$ cat config.mk
export PLATFORM = ihp-sg13g2
export DESIGN_NAME = crossbar_resp
export DESIGN_NICKNAME = d
export VERILOG_FILES = /design/src/rtl/crossbar_resp.sv
export SDC_FILE = /design/constraint.sdc
export NUM_CORES = 1
export LEC_CHECK = 0
export ABC_CLOCK_PERIOD_IN_PS = 3960
export BUFFER_PORTS_ARGS = -buffer_cell sg13g2_buf_2
export CORE_ASPECT_RATIO = 2
export CORE_MARGIN = 22
export CORE_UTILIZATION = 51
export DETAILED_ROUTE_END_ITERATION = 12
export GPL_TIMING_DRIVEN = 0
export PLACE_DENSITY_LB_ADDON = 0.08
export SYNTH_ARGS = -nofsm -noshare
export SYNTH_HDL_FRONTEND = slang
export SYNTH_SLANG_ARGS = --single-unit
$ cat constraint.sdc
create_clock -name clk -period 3.96 [get_ports clk]
set_clock_uncertainty 0.2 [all_clocks]
set_input_delay 0.198 -clock clk [delete_from_list [all_inputs] [get_ports clk]]
set_output_delay 0.198 -clock clk [all_outputs]
set_load 0.05 [all_outputs]
$ cat src/rtl/crossbar_resp.sv
// Return-path (D-channel) router: tracks the chip of each accepted request in order and steers
// that chip's response to the master. Optional CROSSBAR_RESP_TIMEOUT_EN adds a denied-response timeout.
module crossbar_resp #(
  parameter int NCHIP   = 5,
  parameter int DEPTH   = 4,
  parameter int TIMEOUT = 1024
) (
  input  logic                  clk,
  input  logic                  reset,
  input  logic                  a_fire,
  input  logic [5:0]            chip_sel,
  input  logic                  a_unmapped,
  output logic                  a_block,
  input  logic [NCHIP-1:0]      s_d_valid,
  input  logic [64*NCHIP-1:0]   s_d_data,
  input  logic [NCHIP-1:0]      s_d_denied,
  output logic [NCHIP-1:0]      s_d_ready,
  output logic                  d_valid,
  output logic [63:0]           d_data,
  output logic                  d_denied,
  input  logic                  d_ready
);

  localparam int AW = (DEPTH > 1) ? $clog2(DEPTH) : 1;
  localparam int CW = AW + 1;

  if ((DEPTH < 2) || ((DEPTH & (DEPTH - 1)) != 0) || (TIMEOUT < 2) || (TIMEOUT > 65536)
      || (NCHIP < 1) || (NCHIP > 63)) begin : g_bad_params
    $error("crossbar_resp: unsupported parameter combination");
  end

  typedef enum logic [1:0] {IDLE, WAIT, RESP} state_t;

  state_t           state;
  logic [6:0]       fifo_mem [DEPTH];
  logic [AW-1:0]    wr_ptr;
  logic [AW-1:0]    rd_ptr;
  logic [CW-1:0]    count;
  logic [CW-1:0]    count_next;

  logic [6:0]       head;
  logic             head_unmapped;
  logic [NCHIP-1:0] head_onehot;
  logic [63:0]      head_data;
  logic             head_denied;
  logic             head_valid;
  logic             head_blocked;
  logic             head_accept;
  logic             take_unmapped;
  logic             timeout_fire;
  logic [NCHIP-1:0] drop_take;
  logic             push;
  logic             pop;

  assign push = a_fire;
  assign head = fifo_mem[rd_ptr];

  // Out-of-range chip indices are routed like unmapped addresses so they can never hang the FIFO.
  assign head_unmapped = head[6] || (head[5:0] >= 6'(NCHIP));

  always_comb begin
    head_onehot = '0;
    head_data   = '0;
    head_denied = 1'b0;
    for (int i = 0; i < NCHIP; i++) begin
      if (!head_unmapped && (head[5:0] == 6'(i))) begin
        head_onehot[i] = 1'b1;
        head_data      = s_d_data[64*i +: 64];
        head_denied    = s_d_denied[i];
      end
    end
  end

  assign head_valid    = |(s_d_valid & head_onehot);
  assign head_accept   = (state == WAIT) && head_valid && !head_blocked;
  assign take_unmapped = (state == WAIT) && head_unmapped;
  assign pop           = head_accept || take_unmapped || timeout_fire;

  always_comb begin
    s_d_ready = '0;
    if (head_accept) begin
      s_d_ready = head_onehot;
    end else begin
      s_d_ready = drop_take;
    end
  end

  always_comb begin
    count_next = count;
    case ({push, pop})
      2'b10:   count_next = count + CW'(1);
      2'b01:   count_next = count - CW'(1);
      default: count_next = count;
    endcase
  end

  always_ff @(posedge clk) begin
    if (push) begin
      fifo_mem[wr_ptr] <= {a_unmapped, chip_sel};
    end
  end

  always_ff @(posedge clk) begin
    if (reset) begin
      wr_ptr  <= '0;
      rd_ptr  <= '0;
      count   <= '0;
      a_block <= 1'b0;
    end else begin
      if (push) begin
        wr_ptr <= wr_ptr + AW'(1);
      end
      if (pop) begin
        rd_ptr <= rd_ptr + AW'(1);
      end
      count   <= count_next;
      a_block <= (count_next == CW'(DEPTH));
    end
  end

  // Response capture is registered, so a new capture can only follow a completed handshake by a cycle.
  always_ff @(posedge clk) begin
    if (reset) begin
      state    <= IDLE;
      d_valid  <= 1'b0;
      d_data   <= '0;
      d_denied <= 1'b0;
    end else begin
      case (state)
        IDLE: begin
          if (count_next != '0) begin
            state <= WAIT;
          end
        end
        WAIT: begin
          if (pop) begin
            d_valid  <= 1'b1;
            d_data   <= head_accept ? head_data : 64'd0;
            d_denied <= head_accept ? head_denied : 1'b1;
            state    <= RESP;
          end
        end
        RESP: begin
          if (d_ready) begin
            d_valid <= 1'b0;
            state   <= (count_next != '0) ? WAIT : IDLE;
          end
        end
        default: state <= IDLE;
      endcase
    end
  end

`ifdef CROSSBAR_RESP_TIMEOUT_EN
  logic [15:0]      tcnt;
  logic [NCHIP-1:0] drop;
  logic             drop_found;

  assign head_blocked = |(drop & head_onehot);
  assign timeout_fire = (state == WAIT) && !head_unmapped && !head_valid
                        && (tcnt == 16'(TIMEOUT - 1));

  // A late response from a timed-out chip is swallowed here; lowest index first keeps s_d_ready one-hot.
  always_comb begin
    drop_take  = '0;
    drop_found = 1'b0;
    if (!head_accept) begin
      for (int i = 0; i < NCHIP; i++) begin
        if (!drop_found && drop[i] && s_d_valid[i]) begin
          drop_take[i] = 1'b1;
          drop_found   = 1'b1;
        end
      end
    end
  end

  always_ff @(posedge clk) begin
    if (reset) begin
      tcnt <= '0;
      drop <= '0;
    end else begin
      if ((state == WAIT) && !pop) begin
        if (!head_valid) begin
          tcnt <= tcnt + 16'd1;
        end
      end else begin
        tcnt <= '0;
      end
      drop <= (drop & ~drop_take) | (timeout_fire ? head_onehot : '0);
    end
  end
`else
  assign head_blocked = 1'b0;
  assign timeout_fire = 1'b0;
  assign drop_take    = '0;
`endif

`ifndef SYNTHESIS
  a_push_full: assert property (@(posedge clk) disable iff (reset) a_fire |-> !a_block);
  a_sel_range: assert property (@(posedge clk) disable iff (reset)
                                (a_fire && !a_unmapped) |-> (chip_sel < 6'(NCHIP)));
  a_ready_oh:  assert property (@(posedge clk) disable iff (reset) $onehot0(s_d_ready));
`endif

endmodule

$ cat ihp-sg13g2_excerpts/config.mk
# From ihp-sg13g2/config.mk (excerpt)
# A value set with ?= is a default, which the design's own settings replace.
export DONT_USE_CELLS += \
sg13g2_lgcp_1 \
sg13g2_sighold \
sg13g2_slgcp_1 \
sg13g2_dfrbp_2
export CORE_MARGIN ?= 17.5
export PLACE_DENSITY ?= 0.65
export MIN_ROUTING_LAYER    ?= Metal2
export MAX_ROUTING_LAYER    ?= Metal5
$ cat ihp-sg13g2_excerpts/tech.lef
# From ihp-sg13g2/lef/sg13g2_tech.lef (excerpt)
LAYER Metal1
  TYPE ROUTING ;
  DIRECTION HORIZONTAL ;
  PITCH 0.42 ;
  WIDTH 0.16 ;
END Metal1
LAYER Metal2
  TYPE ROUTING ;
  DIRECTION VERTICAL ;
  PITCH 0.48 ;
  WIDTH 0.20 ;
END Metal2
LAYER Metal3
  TYPE ROUTING ;
  DIRECTION HORIZONTAL ;
  PITCH 0.42 ;
  WIDTH 0.20 ;
END Metal3
LAYER Metal4
  TYPE ROUTING ;
  DIRECTION VERTICAL ;
  PITCH 0.48 ;
  WIDTH 0.20 ;
END Metal4
LAYER Metal5
  TYPE ROUTING ;
  DIRECTION HORIZONTAL ;
  PITCH 0.42 ;
  WIDTH 0.20 ;
END Metal5
# From ihp-sg13g2/lef/sg13g2_stdcell.lef (excerpt)
SITE CoreSite
  CLASS CORE ;
  SIZE 0.48 BY 3.78 ;
END CoreSite
$ cat ihp-sg13g2_excerpts/setRC.tcl
# From ihp-sg13g2/setRC.tcl (excerpt)
# Resistance in kohm and capacitance in pF, per um of wire. Final timing uses extracted values instead.
set_layer_rc -layer Metal2 -resistance 2.53519E-03 -capacitance 1.69121E-04
set_layer_rc -layer Metal3 -resistance 1.54329E-03 -capacitance 1.82832E-04
set_layer_rc -layer Metal4 -resistance 6.31424E-04 -capacitance 1.66454E-04
set_layer_rc -layer Metal5 -resistance 6.84051E-04 -capacitance 8.57431E-05
set_wire_rc -signal -resistance 2.07259E-03 -capacitance 1.73072E-04
set_wire_rc -clock -resistance 2.48603E-03 -capacitance 1.44812E-04
$ cat ihp-sg13g2_excerpts/cells.lib
/* Parts of the Liberty data used for synthesis and timing (excerpt, values as in the source).
   Cells: for some kinds of gate, the type with the most instances after synthesis of run 1. Some
   cells of the worst setup path after layout of run 1 are included. Some of that path's arcs have
   their delay table, with only the index points near the path's slews and loads. Where several
   tables fit an arc's edges, the slowest sets its delay; tables that set no delay on this path are
   left out. Further tables are examples, with their first few index points only. Other cells,
   attributes and tables are omitted. */
/* ihp-sg13g2/lib/sg13g2_stdcell_typ_1p20V_25C.lib */
library (sg13g2_stdcell_typ_1p20V_25C) {
  delay_model : table_lookup;
  capacitive_load_unit (1,pf);
  leakage_power_unit : "1pW";
  time_unit : "1ns";
  voltage_unit : "1V";
  input_threshold_pct_fall : 50;
  input_threshold_pct_rise : 50;
  nom_temperature : 25;
  nom_voltage : 1.2;
  output_threshold_pct_fall : 50;
  output_threshold_pct_rise : 50;
  slew_lower_threshold_pct_fall : 20;
  slew_lower_threshold_pct_rise : 20;
  slew_upper_threshold_pct_fall : 80;
  slew_upper_threshold_pct_rise : 80;
  operating_conditions (sg13g2_stdcell_typ_1p20V_25C) {
    process : 1;
    temperature : 25;
    voltage : 1.2;
  }
  power_lut_template (POWER_7x7ds1) {
    variable_1 : input_transition_time;
    variable_2 : total_output_net_capacitance;
  }
  lu_table_template (TIMING_DELAY_7x7ds1) {
    variable_1 : input_net_transition;
    variable_2 : total_output_net_capacitance;
  }
  power_lut_template (passive_POWER_7x1ds1) {
    variable_1 : input_transition_time;
  }
  cell (sg13g2_buf_8) {
    area : 23.5872;
    pin (X) {
      direction : "output";
      function : "A";
      max_capacitance : 2.4;
      timing () {
        related_pin : "A";
        timing_sense : positive_unate;
        timing_type : combinational;
        cell_rise (TIMING_DELAY_7x7ds1) {
          index_1 ("0.0186, 0.0966, 0.174, 0.3294, 0.6408, 1.263");
          index_2 ("0.001, 0.1872");
          values ( \
            "0.0558704, 0.128711", \
            "0.0936785, 0.167695", \
            "0.118276, 0.194256", \
            "0.153844, 0.234287", \
            "0.202884, 0.292883", \
            "0.269509, 0.377137" \
          );
        }
      }
    }
    pin (A) {
      direction : "input";
      capacitance : 0.00856578;
      rise_capacitance : 0.00870885;
      fall_capacitance : 0.00842272;
    }
  }
  cell (sg13g2_dfrbpq_1) {
    area : 48.9888;
    cell_leakage_power : 510.516;
    pin (Q) {
      direction : "output";
      function : "IQ";
      max_capacitance : 0.3;
    }
    pin (CLK) {
      direction : "input";
      capacitance : 0.00276968;
      rise_capacitance : 0.00296935;
      fall_capacitance : 0.00253673;
      internal_power () {
        rise_power (passive_POWER_7x1ds1) {
          index_1 ("0.0186, 0.0966");
          values ( \
            "0.0110468, 0.0106605" \
          );
        }
      }
    }
    pin (D) {
      direction : "input";
      capacitance : 0.00141962;
      rise_capacitance : 0.00140953;
      fall_capacitance : 0.00142972;
    }
    pin (RESET_B) {
      direction : "input";
      capacitance : 0.00508666;
      rise_capacitance : 0.00509659;
      fall_capacitance : 0.00507838;
    }
    ff (IQ,IQN) {
      clear : "RESET_B'";
      clocked_on : "CLK";
      next_state : "D";
    }
  }
  cell (sg13g2_mux2_1) {
    area : 18.144;
    cell_leakage_power : 246.339;
    pin (X) {
      direction : "output";
      function : "(!S*A0)+(S*A1)";
      max_capacitance : 0.3;
      internal_power () {
        related_pin : "S";
        rise_power (POWER_7x7ds1) {
          index_1 ("0.0186, 0.0966, 0.174");
          index_2 ("0.001, 0.0234, 0.039");
          values ( \
            "0.00907677, 0.00945737, 0.00948487", \
            "0.00898543, 0.00934673, 0.00940513", \
            "0.00895423, 0.00924473, 0.00930633" \
          );
        }
      }
    }
    pin (A0) {
      direction : "input";
      capacitance : 0.00278055;
      rise_capacitance : 0.00282301;
      fall_capacitance : 0.00273808;
    }
    pin (A1) {
      direction : "input";
      capacitance : 0.00288461;
      rise_capacitance : 0.0029269;
      fall_capacitance : 0.00284232;
    }
    pin (S) {
      direction : "input";
      capacitance : 0.00505031;
      rise_capacitance : 0.00509659;
      fall_capacitance : 0.00500403;
    }
  }
  cell (sg13g2_mux4_1) {
    area : 38.1024;
    pin (X) {
      direction : "output";
      function : "(A0*(!S0*!S1))+(A1*(S0*!S1))+(A2*(!S0*S1))+(A3*(S0*S1))";
      max_capacitance : 0.3;
      timing () {
        related_pin : "S0";
        timing_sense : negative_unate;
        timing_type : combinational;
        when : "(A2 * !A3 * S1)";
        cell_fall (TIMING_DELAY_7x7ds1) {
          index_1 ("0.0186, 0.0966");
          index_2 ("0.001, 0.0234, 0.039");
          values ( \
            "0.194835, 0.275779, 0.316005", \
            "0.234428, 0.315231, 0.355565" \
          );
        }
      }
    }
    pin (A0) {
      direction : "input";
      capacitance : 0.0027824;
      rise_capacitance : 0.00282588;
      fall_capacitance : 0.00273892;
    }
    pin (A1) {
      direction : "input";
      capacitance : 0.00275974;
      rise_capacitance : 0.00280055;
      fall_capacitance : 0.00271894;
    }
    pin (A2) {
      direction : "input";
      capacitance : 0.00278105;
      rise_capacitance : 0.0028228;
      fall_capacitance : 0.0027393;
    }
    pin (A3) {
      direction : "input";
      capacitance : 0.00284281;
      rise_capacitance : 0.00288339;
      fall_capacitance : 0.00280222;
    }
    pin (S0) {
      direction : "input";
      capacitance : 0.00824878;
      rise_capacitance : 0.00983066;
      fall_capacitance : 0.0066669;
    }
    pin (S1) {
      direction : "input";
      capacitance : 0.00501805;
      rise_capacitance : 0.0050733;
      fall_capacitance : 0.0049628;
    }
  }
  cell (sg13g2_nand2_1) {
    area : 7.2576;
    pin (Y) {
      direction : "output";
      function : "!(A*B)";
      max_capacitance : 0.3;
      timing () {
        related_pin : "B";
        timing_sense : negative_unate;
        timing_type : combinational;
        cell_fall (TIMING_DELAY_7x7ds1) {
          index_1 ("0.174, 0.3294");
          index_2 ("0.001, 0.0234, 0.039");
          values ( \
            "0.0739712, 0.196359, 0.264002", \
            "0.0923331, 0.247586, 0.323694" \
          );
        }
      }
    }
    pin (A) {
      direction : "input";
      capacitance : 0.00288593;
      rise_capacitance : 0.00292764;
      fall_capacitance : 0.00284422;
    }
    pin (B) {
      direction : "input";
      capacitance : 0.00297812;
      rise_capacitance : 0.00309603;
      fall_capacitance : 0.0028602;
    }
  }
  cell (sg13g2_nor2_1) {
    area : 7.2576;
    cell_leakage_power : 82.9235;
    pin (Y) {
      direction : "output";
      function : "!(A+B)";
      max_capacitance : 0.3;
    }
    pin (A) {
      direction : "input";
      capacitance : 0.00304068;
      rise_capacitance : 0.00301218;
      fall_capacitance : 0.00306918;
    }
    pin (B) {
      direction : "input";
      capacitance : 0.00291906;
      rise_capacitance : 0.00299277;
      fall_capacitance : 0.00284534;
    }
  }
  cell (sg13g2_o21ai_1) {
    area : 9.072;
    pin (Y) {
      direction : "output";
      function : "!((A1+A2)*B1)";
      max_capacitance : 0.3;
      timing () {
        related_pin : "A2";
        timing_sense : negative_unate;
        timing_type : combinational;
        cell_rise (TIMING_DELAY_7x7ds1) {
          index_1 ("0.0186, 0.0966");
          index_2 ("0.001, 0.0234");
          values ( \
            "0.0584838, 0.216364", \
            "0.0878974, 0.251992" \
          );
        }
      }
    }
    pin (A1) {
      direction : "input";
      capacitance : 0.00337155;
      rise_capacitance : 0.00346418;
      fall_capacitance : 0.00327892;
    }
    pin (A2) {
      direction : "input";
      capacitance : 0.0033406;
      rise_capacitance : 0.00352754;
      fall_capacitance : 0.00315366;
    }
    pin (B1) {
      direction : "input";
      capacitance : 0.00320963;
      rise_capacitance : 0.00329962;
      fall_capacitance : 0.00311964;
    }
  }
  cell (sg13g2_or2_1) {
    area : 9.072;
    pin (X) {
      direction : "output";
      function : "(A+B)";
      max_capacitance : 0.3;
      timing () {
        related_pin : "A";
        timing_sense : positive_unate;
        timing_type : combinational;
        cell_fall (TIMING_DELAY_7x7ds1) {
          index_1 ("0.0966, 0.174");
          index_2 ("0.001, 0.0234, 0.039");
          values ( \
            "0.122088, 0.187558, 0.223618", \
            "0.142595, 0.209748, 0.246085" \
          );
        }
      }
    }
    pin (A) {
      direction : "input";
      capacitance : 0.00246875;
      rise_capacitance : 0.0024593;
      fall_capacitance : 0.00247819;
    }
    pin (B) {
      direction : "input";
      capacitance : 0.00229712;
      rise_capacitance : 0.00234896;
      fall_capacitance : 0.00224527;
    }
  }
}
Word level (Yosys, flattened, before mapping) --
Memories as Yosys holds them, arrays and structs flattened. A register that Yosys moved wholly into a read port is not among the register bits. Index checks and enable logic that the tools add are counted.
Storage, ports and cells: register bits after elaboration 76, bits in latches 0, memory bits (writable) 28, bits in read-only memories 0, input bits 341, output and inout bits 72, word-level logic and storage cells 76, memories 1
Operators by class: add/sub/neg operators 4, multipliers 0, divide/modulo/power cells 0, order comparisons 1, equal/unequal tests 12, shift operators 0, mux-type cells 31, bitwise logic cells 1, reductions and logical operators 18
Memories:
- fifo_mem | depth 4, bits a word 7, read ports 1, clocked after Yosys merged registers in 1, wr ports 1, RTL line 35 | logic [6:0] fifo_mem [DEPTH];
Operators with widths (number):
- 64-bit two-way mux | 6
- 1-bit two-way mux | 16
- 6-bit by 2-bit equality test with 1-bit output (second input constant) | 2
- 2-bit two-way mux | 5
- 1-bit logical AND | 7
- 6-bit by 1-bit equality test with 1-bit output (second input constant) | 1
- 6-bit by 3-bit equality test with 1-bit output (second input constant) | 1
- 6-bit by 3-bit greater-or-equal comparator with 1-bit output (second input constant) | 1
- 6-bit logical NOT | 1
- 2-bit one-hot mux with 3 select lines | 1
- 3-bit one-hot mux with 2 select lines | 1
- 3-bit AND reduction | 2
- 5-bit bitwise AND | 1
- 5-bit two-way mux | 1
- 5-bit OR reduction | 1
- 2-bit by 1-bit adder with 2-bit output (second input constant) | 2
- 2-bit by 1-bit equality test with 1-bit output (second input constant) | 2
- 2-bit equality test (second input constant) | 2
- 2-bit != test (second input constant) | 2
- 3-bit by 1-bit adder with 3-bit output (second input constant) | 1
- 3-bit equality test (second input constant) | 1
- 3-bit nonzero test | 1
- 3-bit by 1-bit subtractor with 3-bit output (second input constant) | 1
- 2-bit logical NOT | 1
- other kinds (6) | 7

Longest topological paths before layout --
Gate-level depths: netlist of run 1.
depth in word-level cells 15, gate-level depth with buffers 13, mapped depth without buffers 7

Worst setup path before layout of run 1 --
No wires, ideal clock.
kind reg2out, start register with a tool-made name, end output s_d_ready[1], arrival 1.599 ns, data required time 3.562 ns, path slack 1.963 ns, stages on the path, launching flop included 9, path buffers 4, cells stage by stage dfrbpq_1 buf_8 mux4_1 or4_1 buf_2 buf_1 buf_1 nand2b_1 nor2_1
RTL lines:
- end: declaration | RTL line 17 | output logic [NCHIP-1:0] s_d_ready,

Cells and area after synthesis of run 1, for the excerpt's cell types --
Instances and area:
- dfrbpq_1 | number 106, area of all instances 5192.8 um^2
- mux2_1 | number 97, area of all instances 1760.0 um^2
- nor2_1 | number 84, area of all instances 609.6 um^2
- o21ai_1 | number 70, area of all instances 635.0 um^2
- nand2_1 | number 68, area of all instances 493.5 um^2
- or2_1 | number 8, area of all instances 72.6 um^2
- mux4_1 | number 7, area of all instances 266.7 um^2
- buf_8 | number 7, area of all instances 165.1 um^2
- types not in the excerpt (23) | number 261, area of all instances 2866.0 um^2
- total | number 708, area of all instances 12061.4 um^2

Slew, load and delay along the final worst setup path of run 1 --
Loads are pin plus wire capacitance. Wire resistance can move a delay away from a plain table lookup.
Launch: kind reg2reg, clock arrival at the launching flip-flop 0.2941 ns
Arcs:
- dfrbpq_1 | arc CLK to Q, edges rise to rise, wire delay to the input 0.0000 ns, input slew 0.0295 ns, fanout 1, load capacitance 0.0090 pF, cell delay 0.1849 ns, arrival at the output 0.4790 ns
- buf_8 | arc A to X, edges rise to rise, wire delay to the input 0.0000 ns, input slew 0.0463 ns, fanout 7, load capacitance 0.0867 pF, cell delay 0.1012 ns, arrival at the output 0.5802 ns
- mux4_1 | arc S0 to X, edges rise to fall, wire delay to the input 0.0012 ns, input slew 0.0556 ns, fanout 1, load capacitance 0.0052 pF, cell delay 0.2289 ns, arrival at the output 0.8104 ns
- buf_4 | arc A to X, edges fall to fall, wire delay to the input 0.0000 ns, input slew 0.0441 ns, fanout 2, load capacitance 0.0110 pF, cell delay 0.0816 ns, arrival at the output 0.8921 ns
- buf_1 | arc A to X, edges fall to fall, wire delay to the input 0.0000 ns, input slew 0.0242 ns, fanout 8, load capacitance 0.0385 pF, cell delay 0.1437 ns, arrival at the output 1.0358 ns
- or2_1 | arc A to X, edges fall to fall, wire delay to the input 0.0007 ns, input slew 0.1240 ns, fanout 3, load capacitance 0.0151 pF, cell delay 0.1708 ns, arrival at the output 1.2072 ns
- o21ai_1 | arc A2 to Y, edges fall to rise, wire delay to the input 0.0001 ns, input slew 0.0636 ns, fanout 1, load capacitance 0.0042 pF, cell delay 0.0988 ns, arrival at the output 1.3062 ns
- nand4_1 | arc C to Y, edges rise to fall, wire delay to the input 0.0000 ns, input slew 0.0825 ns, fanout 1, load capacitance 0.0119 pF, cell delay 0.1883 ns, arrival at the output 1.4945 ns
- buf_2 | arc A to X, edges fall to fall, wire delay to the input 0.0002 ns, input slew 0.1718 ns, fanout 2, load capacitance 0.0120 pF, cell delay 0.1359 ns, arrival at the output 1.6306 ns
- buf_1 | arc A to X, edges fall to fall, wire delay to the input 0.0001 ns, input slew 0.0358 ns, fanout 8, load capacitance 0.0400 pF, cell delay 0.1522 ns, arrival at the output 1.7829 ns
- a21oi_1 | arc A2 to Y, edges fall to rise, wire delay to the input 0.0002 ns, input slew 0.1285 ns, fanout 1, load capacitance 0.0046 pF, cell delay 0.1124 ns, arrival at the output 1.8956 ns
- buf_4 | arc A to X, edges rise to rise, wire delay to the input 0.0000 ns, input slew 0.0755 ns, fanout 3, load capacitance 0.0232 pF, cell delay 0.1196 ns, arrival at the output 2.0152 ns
- buf_1 | arc A to X, edges rise to rise, wire delay to the input 0.0001 ns, input slew 0.0409 ns, fanout 8, load capacitance 0.0949 pF, cell delay 0.3227 ns, arrival at the output 2.3380 ns
- buf_8 | arc A to X, edges rise to rise, wire delay to the input 0.0035 ns, input slew 0.3885 ns, fanout 3, load capacitance 0.0186 pF, cell delay 0.1709 ns, arrival at the output 2.5124 ns
- buf_1 | arc A to X, edges rise to rise, wire delay to the input 0.0002 ns, input slew 0.0396 ns, fanout 8, load capacitance 0.0440 pF, cell delay 0.1812 ns, arrival at the output 2.6937 ns
- nand2_1 | arc B to Y, edges rise to fall, wire delay to the input 0.0001 ns, input slew 0.1843 ns, fanout 1, load capacitance 0.0105 pF, cell delay 0.1279 ns, arrival at the output 2.8217 ns
- o21ai_1 | arc B1 to Y, edges fall to rise, wire delay to the input 0.0001 ns, input slew 0.0876 ns, fanout 1, load capacitance 0.0082 pF, cell delay 0.0777 ns, arrival at the output 2.8996 ns
End of the path: arrival 2.8997 ns, data required time 3.9125 ns, path slack 1.0128 ns

==> results of run 1 <==
state kept, by name, indices dropped and copies added, names as in the netlist, named ones only:
| name | count |
|---|---|
| d_valid | 1 |
| state | 2 |
| d_data | 64 |
| wr_ptr | 2 |
| a_block | 1 |
| rd_ptr | 2 |
| d_denied | 1 |
| fifo_mem | 28 |
| count | 3 |
layout make-up:
class / count / area (µm²)
clock buffers: 17 / 749
repair buffers: 610 / 6420
plain buffers: 73 / 720
tie cells: 106 / 769
multi-input cells: 521 / 6110
clock inverters: 6 / 32.7
flip-flops and latches: 106 / 5190
fillers: 800 / 3340
inverters: 7 / 38.1
worst reg2reg max path, stage by stage (launching register included):
cell,delay [ns]
dfrbpq_1,0.18
buf_8,0.10
mux4_1,0.23
buf_4,0.08
buf_1,0.14
or2_1,0.17
o21ai_1,0.10
nand4_1,0.19
buf_2,0.14
buf_1,0.15
a21oi_1,0.11
buf_4,0.12
buf_1,0.32
buf_8,0.17
buf_1,0.18
nand2_1,0.13
o21ai_1,0.08
power groups by stage:
stage	combinational (mW)	clock, mW	sequential, mW
final	1.48	0.931	1.67
after CTS	1.41	0.935	1.67
after detailed placement	1.27	0	1.68
after global placement	1.17	0	1.68
after global routing	1.57	0.970	1.68
after floorplan	0.840	0	1.68
routing by layer:
layer   GRT usage [%]  share of wire, %  vias up
Metal2           43.7                47     4235
Metal5              0                 0        -
Metal3           24.8                43      702
Metal4           1.77               9.9        2
Metal1              -                 -     4108
placed cells by master (no fill, tap or decap), types with 2 or more instances in the layout:
master         count
a22oi_1           67
a221oi_1          66
or2_1              8
nand2_1           68
mux4_1             7
buf_4              9
o21ai_1           70
buf_16            16
a21oi_1           10
inv_1             13
nand3_1            6
a21o_1             2
mux2_1            97
buf_1            112
nor2b_1            6
nor2_1            84
nor3_1             3
tiehi            106
buf_2            417
and2_1             3
dlygate4sd3_1    138
dfrbpq_1         106
nand2b_1           4
nand3b_1           3
xor2_1             3
xnor2_1            3
nor4_1             2
buf_8              8
nand4_1            3
and3_1             3
cell families (layout without fill, tap and decap cells):
logic type	Yosys count	after routing	synth area share, %
buffers and inverters	80	713	6.29
XOR/XNOR	6	6	0.722
AND/OR/NAND/NOR	196	196	12.9
multiplexers	104	104	16.8
other	1	106	0.0602
flip-flops	106	106	43.1
AO/OA/AOI/OAI	215	215	20.2
per-stage QoR:
stage               power (mW)  utilization (%)  cell area [µm²]  worst slack [ns]
detailed placement        2.96             72.7            17000              1.12
finish                    4.08             85.7            20000              1.01
CTS                       4.02             85.7            20000              1.09
floorplan                 2.52                -            12800              1.96
global route              4.22             85.7            20000             0.839
global placement          2.85             70.8            16600              1.81
path summary, 6_finish.rpt:
kind,start,to,slack [ns],cells after the start
max,flip-flop,d_data[59],1.01,16
min,s_d_data[309],d_data[53],0.03,3
max reg2reg,flip-flop,d_data[59],1.01,16
min reg2reg,d_data[34],d_data[34],0.09,2
repair_timing:
item,CTS,global route
endpoints found under the hold margin,95,0
setup buffers,0,0
setup endpoints to repair,0,0
hold buffers,138,0
==> impl_metrics.toml, run 1 <==
[run_status]
status = "finished, violations left"
violations = "max-fanout violations"

[power_and_ir_drop]
ir_drop_mv = 3.03
cellPowerDensity_nw_per_um2 = 204
p_seq_share_pct = 41.0
power_frac_clock_pct = 22.8
combPwrFrac_pct = 36.2
switching_power_mw = 1.11
leakagePower_nw = 404
p_int_mw = 2.97
switching_share_pct = 27.2

[clocking]
cts_resized = 0
numCtsBuffers = 17
tritoncts = "built"
cts_htree_levels = 4
clock_path_buffers = 2
clock-sinks = 106
root_buffer = "buf_8"
worstSkewPairLatency_ns = 0.30
cts.clk_slew.worst_paths_ns = 0.03

[synthesis]
syn_area_um2 = 12100
synth_largest_area_cell = "dfrbpq_1"
syn_avg_cell_area_um2 = 17.0
yosysMostFrequentCell = "dfrbpq_1"
synth_common_cells = "dfrbpq_1 (106), mux2_1 (97), nor2_1 (84), o21ai_1 (70), nand2_1 (68)"
ys.warnings.count = 1
synth_seq_cells = 106
synth-seq-area-share_pct = 43.1
synth_ff_type = "dfrbpq_1"
synth_cell_type_count = 31
synth.top_cell.area_share_pct = 43.1
synth_area_leaders = "dfrbpq_1 (43%), mux2_1 (15%), a221oi_1 (7.9%), a22oi_1 (6.0%), o21ai_1 (5.3%)"
netlist_instances = 708

[worst_setup_path]
crit_chain = "buf_8, mux4_1, buf_4, buf_1, or2_1, o21ai_1, nand4_1, buf_2, buf_1, a21oi_1, buf_4, buf_1, buf_8, buf_1, nand2_1, o21ai_1"
path_delay_family = "buffers and inverters"
critPathRequiredTime_ns = 3.91
cp_common_cell = "buf_1"
worstPathMaxFanout = 8
arrival_ns = 2.90
critPathLaunchType = "flip-flop"
crit_slowest_cell = "buf_1"
critPathMaxStageDelay_ns = 0.32
crit_type = "flip-flop to flip-flop"
critical_path_buf_inv_count = 9
critPathCaptureType = "flip-flop"

[grt]
grt_overflow_total = 0
grt_pass1_wl_um = 72700
antenna_found_initial = 0
grt_pass1_vias = 8635
grt_usage_pct = 16.9
grt_max_degree = 17

[timing]
fanout_violations = 1
rsz0062_at_grt = "no"
tightest_slew_ns = 0.389
finalHoldViolations = 0
whs_ns = 0.0292
fin_crit_ns = 2.95
setup_viol = 0
fmaxAchievable_mhz = 339
period_share_pct = 74.4
report.final.slew_viol_count = 0
fin_setup_tns_ns = 0
relSlewSlack_pct = 84.5

[floorplan]
rows = 57
design.die.area_um2 = 39900
die_h_um = 262
nWellTaps = 0
core_um2 = 23400
floorplan.initialDensity_pct = 51.6
num_io_pins = 413
fp.dieW_um = 153

[detailed_routing]
routedWlPerCell_um = 35.4
drt_iter0_drc = 924
dr.pass1.iters = 5
wl_metal2_um = 23900
vias = 9047
final_antenna_net_count = 0
wl_metal3_um = 22200
drt-total-wl_um = 51200
via_per_inst = 6.26
route.detailed.drc = 0
route.metal4.wl_um = 5050

[placement]
dpl.hpwl_um = 37600
dp.cells = 1285
port_buffers = 411
gp_congestion = 0.676

[finish]
antenna_cells = 0
finalNonFillerCells = 1446
drive_gt1_share_pct = 31.3
fin_nets = 1783
areaGrowthSynthToFinish_pct = 66.1

[worst_hold_path]
min_path_type = "primary input to flip-flop"

[flow_run]
cap_violations = 0
(Power assumes the default switching activity.)
==> run 2: changes to the inputs <==
--- a/config.mk
+++ b/config.mk
@@ -5,11 +5,11 @@
 export SDC_FILE = /design/constraint.sdc
 export NUM_CORES = 1
 export LEC_CHECK = 0
-export ABC_CLOCK_PERIOD_IN_PS = 3960
+export ABC_CLOCK_PERIOD_IN_PS = 2490
 export BUFFER_PORTS_ARGS = -buffer_cell sg13g2_buf_2
 export CORE_ASPECT_RATIO = 2
 export CORE_MARGIN = 22
-export CORE_UTILIZATION = 51
+export CORE_UTILIZATION = 43
 export DETAILED_ROUTE_END_ITERATION = 12
 export GPL_TIMING_DRIVEN = 0
 export PLACE_DENSITY_LB_ADDON = 0.08
==> constraint.sdc (replaced) <==
create_clock -name clk -period 2.49 [get_ports clk]
set_clock_uncertainty 0.2 [all_clocks]
set_input_delay 0.1245 -clock clk [delete_from_list [all_inputs] [get_ports clk]]
set_output_delay 0.1245 -clock clk [all_outputs]
set_load 0.05 [all_outputs]
==> impl_metrics.toml, run 2 (same netlist as run 1, synthesis figures left out) <==
[timing]
fin_setup_tns_ns = 0
setup_viol = 0
report.final.slew_viol_count = 0
finalHoldViolations = 0
fin_crit_ns = 2.42
relSlewSlack_pct = 88.2
tightest_slew_ns = 0.297
period_share_pct = 97.2
fmaxAchievable_mhz = 413
fanout_violations = 1

[worst_setup_path]
critPathLaunchType = "flip-flop"
crit_chain = "buf_8, mux4_1, buf_4, buf_4, or2_1, nor4_1, o21ai_1, a21o_1, buf_2, buf_1, buf_1, buf_1, o21ai_1"
crit_slowest_cell = "mux4_1"
critPathCaptureType = "flip-flop"
r2r_cells = 13
critPathMaxStageDelay_ns = 0.26
r2r-end = "d_data[2]"
cp_common_cell = "buf_1"
reg2reg_slack_ns = 0.07
crit_type = "flip-flop to flip-flop"
arrival_ns = 2.38
critPathRequiredTime_ns = 2.45
worstPathMaxFanout = 8

[detailed_routing]
vias = 8838
dr.pass1.iters = 4
routedWlPerCell_um = 33.8
drt-total-wl_um = 50200
drt_iter0_drc = 603
route.detailed.drc = 0
via_per_inst = 5.94
final_antenna_net_count = 0

[worst_hold_path]
min_path_cells = 5
whs_endpoint = "d_data[18]"
min_path_type = "primary input to flip-flop"
hold_start = "s_d_data[146]"

[grt]
grt_overflow_total = 0
grt_usage_pct = 14.3
antenna_found_initial = 0
grt_max_degree = 17
grt_pass1_wl_um = 70600
grt_pass1_vias = 8548

[floorplan]
nWellTaps = 0
design.die.area_um2 = 45600
die_h_um = 281
core_um2 = 27700
num_io_pins = 413
rows = 62
floorplan.initialDensity_pct = 43.6
fp.dieW_um = 162

[clocking]
root_buffer = "buf_8"
cts.clk_slew.worst_paths_ns = 0.03
numCtsBuffers = 17
clock-sinks = 106
worstSkewPairLatency_ns = 0.30
cts_htree_levels = 4
clock_path_buffers = 2
tritoncts = "built"

[flow_run]
cap_violations = 0

[power_and_ir_drop]
ir_drop_mv = 6.90
leakagePower_nw = 628
cellPowerDensity_nw_per_um2 = 314

[placement]
port_buffers = 411
dpl_cell_area_um2 = 17000
gp_congestion = 0.645
dpl.hpwl_um = 38700

[finish]
largestRegisters = "d_data x64, fifo_mem x28, count x3"
multi_input_area_um2 = 6130
top_register = "d_data"
areaGrowthSynthToFinish_pct = 72.9
final-seq-area_um2 = 5190
n_fill_cell = 1166
final_area_um2 = 20900
antenna_cells = 0
final_common_cell = "buf_2"
fin_nets = 1825
largest_reg_flops = 64
drive_gt1_share_pct = 32.5
final_cell_mix = "buf_2 (424), dlygate4sd3_1 (170), dfrbpq_1 (106), tiehi (106), mux2_1 (97)"

[run_status]
violations = "max-fanout violations"
status = "finished, violations left"
==> run 2: how the worst max path moves through the flow <==
stage / cells past startpoint / end
2_1_floorplan: 8 / s_d_ready[1]
3_3_place_gp: 9 / s_d_ready[3]
3_5_place_dp: 16 / d_data[30]
4_1_cts: 13 / s_d_ready[2]
5_1_grt: 13 / d_data[2]
6_report: 13 / d_data[2]
==> run 2: routing by layer <==
layer	up-vias	track usage [%]	wire, µm
Metal1	4203	-	-
Metal2	4116	35.4	24100
Metal4	4	1.34	3670
Metal3	515	22.0	22500
Metal5	-	0	5
==> run 2: what timing repair did <==
item                                    4_1_cts  5_1_grt
endpoints found under the setup margin       67       59
hold buffers                                170        0
gates resized for setup                      30       28
pin swaps                                     3        2
setup buffers                                 3        9
endpoints found under the hold margin       102        0
==> run 2: layout make-up <==
class | instances | share of cell area [%]
timing repair buffer | 654 | 34.6
multi-input combinational | 521 | 29.4
sequential | 106 | 24.9
tie | 106 | 3.69
clock buffer | 17 | 3.59
buffer | 71 | 3.49
inverter | 7 | 0.183
clock inverter | 6 | 0.157
==> run 2: worst max-delay path, delay by kind of cell, from the launching register on <==
| family | cells | cell delay [ns] |
|---|---|---|
| AOI/OAI and AO/OA | 3 | 0.43 |
| DFF | 1 | 0.19 |
| and+or+nand+nor | 2 | 0.30 |
| buffers and inverters | 7 | 0.92 |
| muxes | 1 | 0.26 |
==> run 2: power by group <==
group | internal (mW) | total, mW | switching [mW]
clock network | 0.970 | 1.49 | 0.520
logic | 1.24 | 2.40 | 1.15
registers | 2.57 | 2.66 | 0.0821
total | 4.79 | 6.55 | 1.76
==> run 2: metrics by stage <==
step | cells | total power, mW | hold slack (ns) | util, % | setup slack, ns
final | 1488 | 6.55 | 0.0173 | 75.4 | 0.0691
after global routing | 1488 | 6.79 | 0.0258 | 75.4 | -0.0610
after CTS | 1481 | 6.45 | 0.0109 | 74.7 | 0.000116
after detailed placement | 1285 | 4.72 | 0.0771 | 61.4 | -0.460
after global placement | 1224 | 4.55 | 0.0711 | 59.8 | 0.382
after floorplan | 813 | 4.00 | 0.0537 | - | 0.566
==> run 3: changes to the inputs <==
--- a/config.mk
+++ b/config.mk
@@ -5,11 +5,11 @@
 export SDC_FILE = /design/constraint.sdc
 export NUM_CORES = 1
 export LEC_CHECK = 0
-export ABC_CLOCK_PERIOD_IN_PS = 2490
+export ABC_CLOCK_PERIOD_IN_PS = 2800
 export BUFFER_PORTS_ARGS = -buffer_cell sg13g2_buf_2
 export CORE_ASPECT_RATIO = 2
 export CORE_MARGIN = 22
-export CORE_UTILIZATION = 43
+export CORE_UTILIZATION = 51
 export DETAILED_ROUTE_END_ITERATION = 12
 export GPL_TIMING_DRIVEN = 0
 export PLACE_DENSITY_LB_ADDON = 0.08
==> constraint.sdc (replaced) <==
create_clock -name clk -period 2.8 [get_ports clk]
set_clock_uncertainty 0.2 [all_clocks]
set_input_delay 0.14 -clock clk [delete_from_list [all_inputs] [get_ports clk]]
set_output_delay 0.14 -clock clk [all_outputs]
set_load 0.05 [all_outputs]
==> impl_metrics.toml, run 3 (same netlist as run 1, synthesis figures left out) <==
[floorplan]
num_io_pins = 413
fp.dieW_um = 153
core_um2 = 23400
design.die.area_um2 = 39900
nWellTaps = 0
rows = 57
die_h_um = 262
floorplan.initialDensity_pct = 51.6

[worst_setup_path]
reg2reg_slack_ns = 0.12
worstPathMaxFanout = 8
r2r-end = "d_data[20]"
critPathRequiredTime_ns = 2.76
arrival_ns = 2.64
crit_type = "flip-flop to flip-flop"
critPathCaptureType = "flip-flop"
r2r_cells = 14
critPathLaunchType = "flip-flop"

[finish]
largest_reg_flops = 64
top_register = "d_data"
final_common_cell = "buf_2"
fin_util_pct = 86.2
fin_nets = 1786
final_cell_mix = "buf_2 (435), dlygate4sd3_1 (141), dfrbpq_1 (106), tiehi (106), mux2_1 (97)"
drive_gt1_share_pct = 32.8
antenna_cells = 0
areaGrowthSynthToFinish_pct = 67.0
largestRegisters = "d_data x64, fifo_mem x28, count x3"

[grt]
grt_pass1_vias = 8692
antenna_found_initial = 0
grt_overflow_total = 0
grt_usage_pct = 16.9
grt_pass1_wl_um = 72800
grt_max_degree = 17

[clocking]
postCtsSetupRepairBufs = 0
root_buffer = "buf_8"
cts_htree_levels = 4
cts.clk_slew.worst_paths_ns = 0.03
numCtsBuffers = 17
worstSkewPairLatency_ns = 0.30
clock-sinks = 106
tritoncts = "built"
clock_path_buffers = 2

[timing]
fmaxAchievable_mhz = 373
finalHoldViolations = 0
relSlewSlack_pct = 88.5
report.final.slew_viol_count = 0
fanout_violations = 1
tightest_slew_ns = 0.289
fin_crit_ns = 2.68
rsz0062_at_grt = "no"
setup_viol = 0
period_share_pct = 95.7
whs_ns = 0.0541

[power_and_ir_drop]
p_int_mw = 4.23
switching_share_pct = 27.1
switching_power_mw = 1.57
p_seq_share_pct = 40.8
p_total_mw = 5.80
leakagePower_nw = 404
power_frac_clock_pct = 22.8
cellPowerDensity_nw_per_um2 = 288
ir_drop_mv = 4.99
combPwrFrac_pct = 36.4

[placement]
port_buffers = 411
dpl.hpwl_um = 37600
gp_congestion = 0.676

[worst_hold_path]
whs_endpoint = "d_data[26]"
hold_start = "s_d_data[154]"
min_path_cells = 5
min_path_type = "primary input to flip-flop"

[detailed_routing]
routedWlPerCell_um = 35.2
drt-total-wl_um = 51100
dr.pass1.iters = 5
drt_iter0_drc = 970
vias = 9216
via_per_inst = 6.36
final_antenna_net_count = 0
route.detailed.drc = 0

[run_status]
status = "finished, violations left"
violations = "max-fanout violations"

[flow_run]
cap_violations = 0
-- run 3: changes by cell type in the layout (fill, tap and decap cells not counted), sizes merged --
cell         previous run  this run
dlygate4sd3           170       141
buf                   572       562
-- run 3: how the worst max path moves through the flow --
stage          slack (ns)      endpoint      start
2_1_floorplan        0.86  s_d_ready[1]  flip-flop
3_3_place_gp         0.70  s_d_ready[3]  flip-flop
3_5_place_dp        -0.04    d_data[25]  flip-flop
4_1_cts             0.005    d_data[25]  flip-flop
5_1_grt             0.006    d_data[43]  flip-flop
6_report             0.12    d_data[20]  flip-flop
-- run 3: layout make-up --
cell class              count  area (µm²)
multi-input cells         521        6110
clock buffers              17         749
inverters                   7        38.1
fillers                   778        3220
plain buffers              73         722
repair buffers            613        6540
tie cells                 106         769
flip-flops and latches    106        5190
clock inverters             6        32.7
-- run 3: critical path, stage by stage, from the launching register on --
cell           delay (ns)
dfrbpq_1             0.18
buf_8                0.10
mux4_1               0.23
buf_4                0.08
buf_1                0.15
nor2_1               0.12
and3_1               0.14
buf_1                0.09
buf_2                0.10
buf_2                0.16
buf_1                0.15
buf_1                0.19
a221oi_1             0.13
dlygate4sd3_1        0.43
o21ai_1              0.10
-- run 3: layer usage --
| metal | vias to the layer above | routed length, µm | GRT usage, % |
|---|---|---|---|
| Metal5 | - | 134 | 0 |
| Metal4 | 24 | 4420 | 1.67 |
| Metal3 | 711 | 22300 | 25.1 |
| Metal2 | 4370 | 24200 | 43.0 |
| Metal1 | 4111 | - | - |
-- run 3: stage by stage --
stage | area, µm² | setup TNS, ns | cells | setup WS, ns
floorplan | 12800 | 0 | 813 | 0.861
CTS | 20100 | 0 | 1449 | 0.00546
global route | 20200 | 0 | 1449 | 0.00551
global placement | 16600 | 0 | 1224 | 0.704
detailed placement | 17000 | -1.03 | 1285 | -0.0425
finish | 20200 | 0 | 1449 | 0.120
-- run 3: what timing repair did --
action	CTS	global route
hold endpoints to repair	100	0
hold buffers	141	0
pin swaps	0	1
resized for setup	2	26
endpoints found under the setup margin	49	55
gates cloned	0	0
-- run 3: power by group through the flow --
stage	Sequential (mW)	Combinational (mW)	Clock, mW
after floorplan	2.37	1.19	0
after global placement	2.37	1.66	0
final	2.37	2.11	1.32
after CTS	2.37	1.99	1.32
after global routing	2.38	2.25	1.37
after detailed placement	2.38	1.80	0
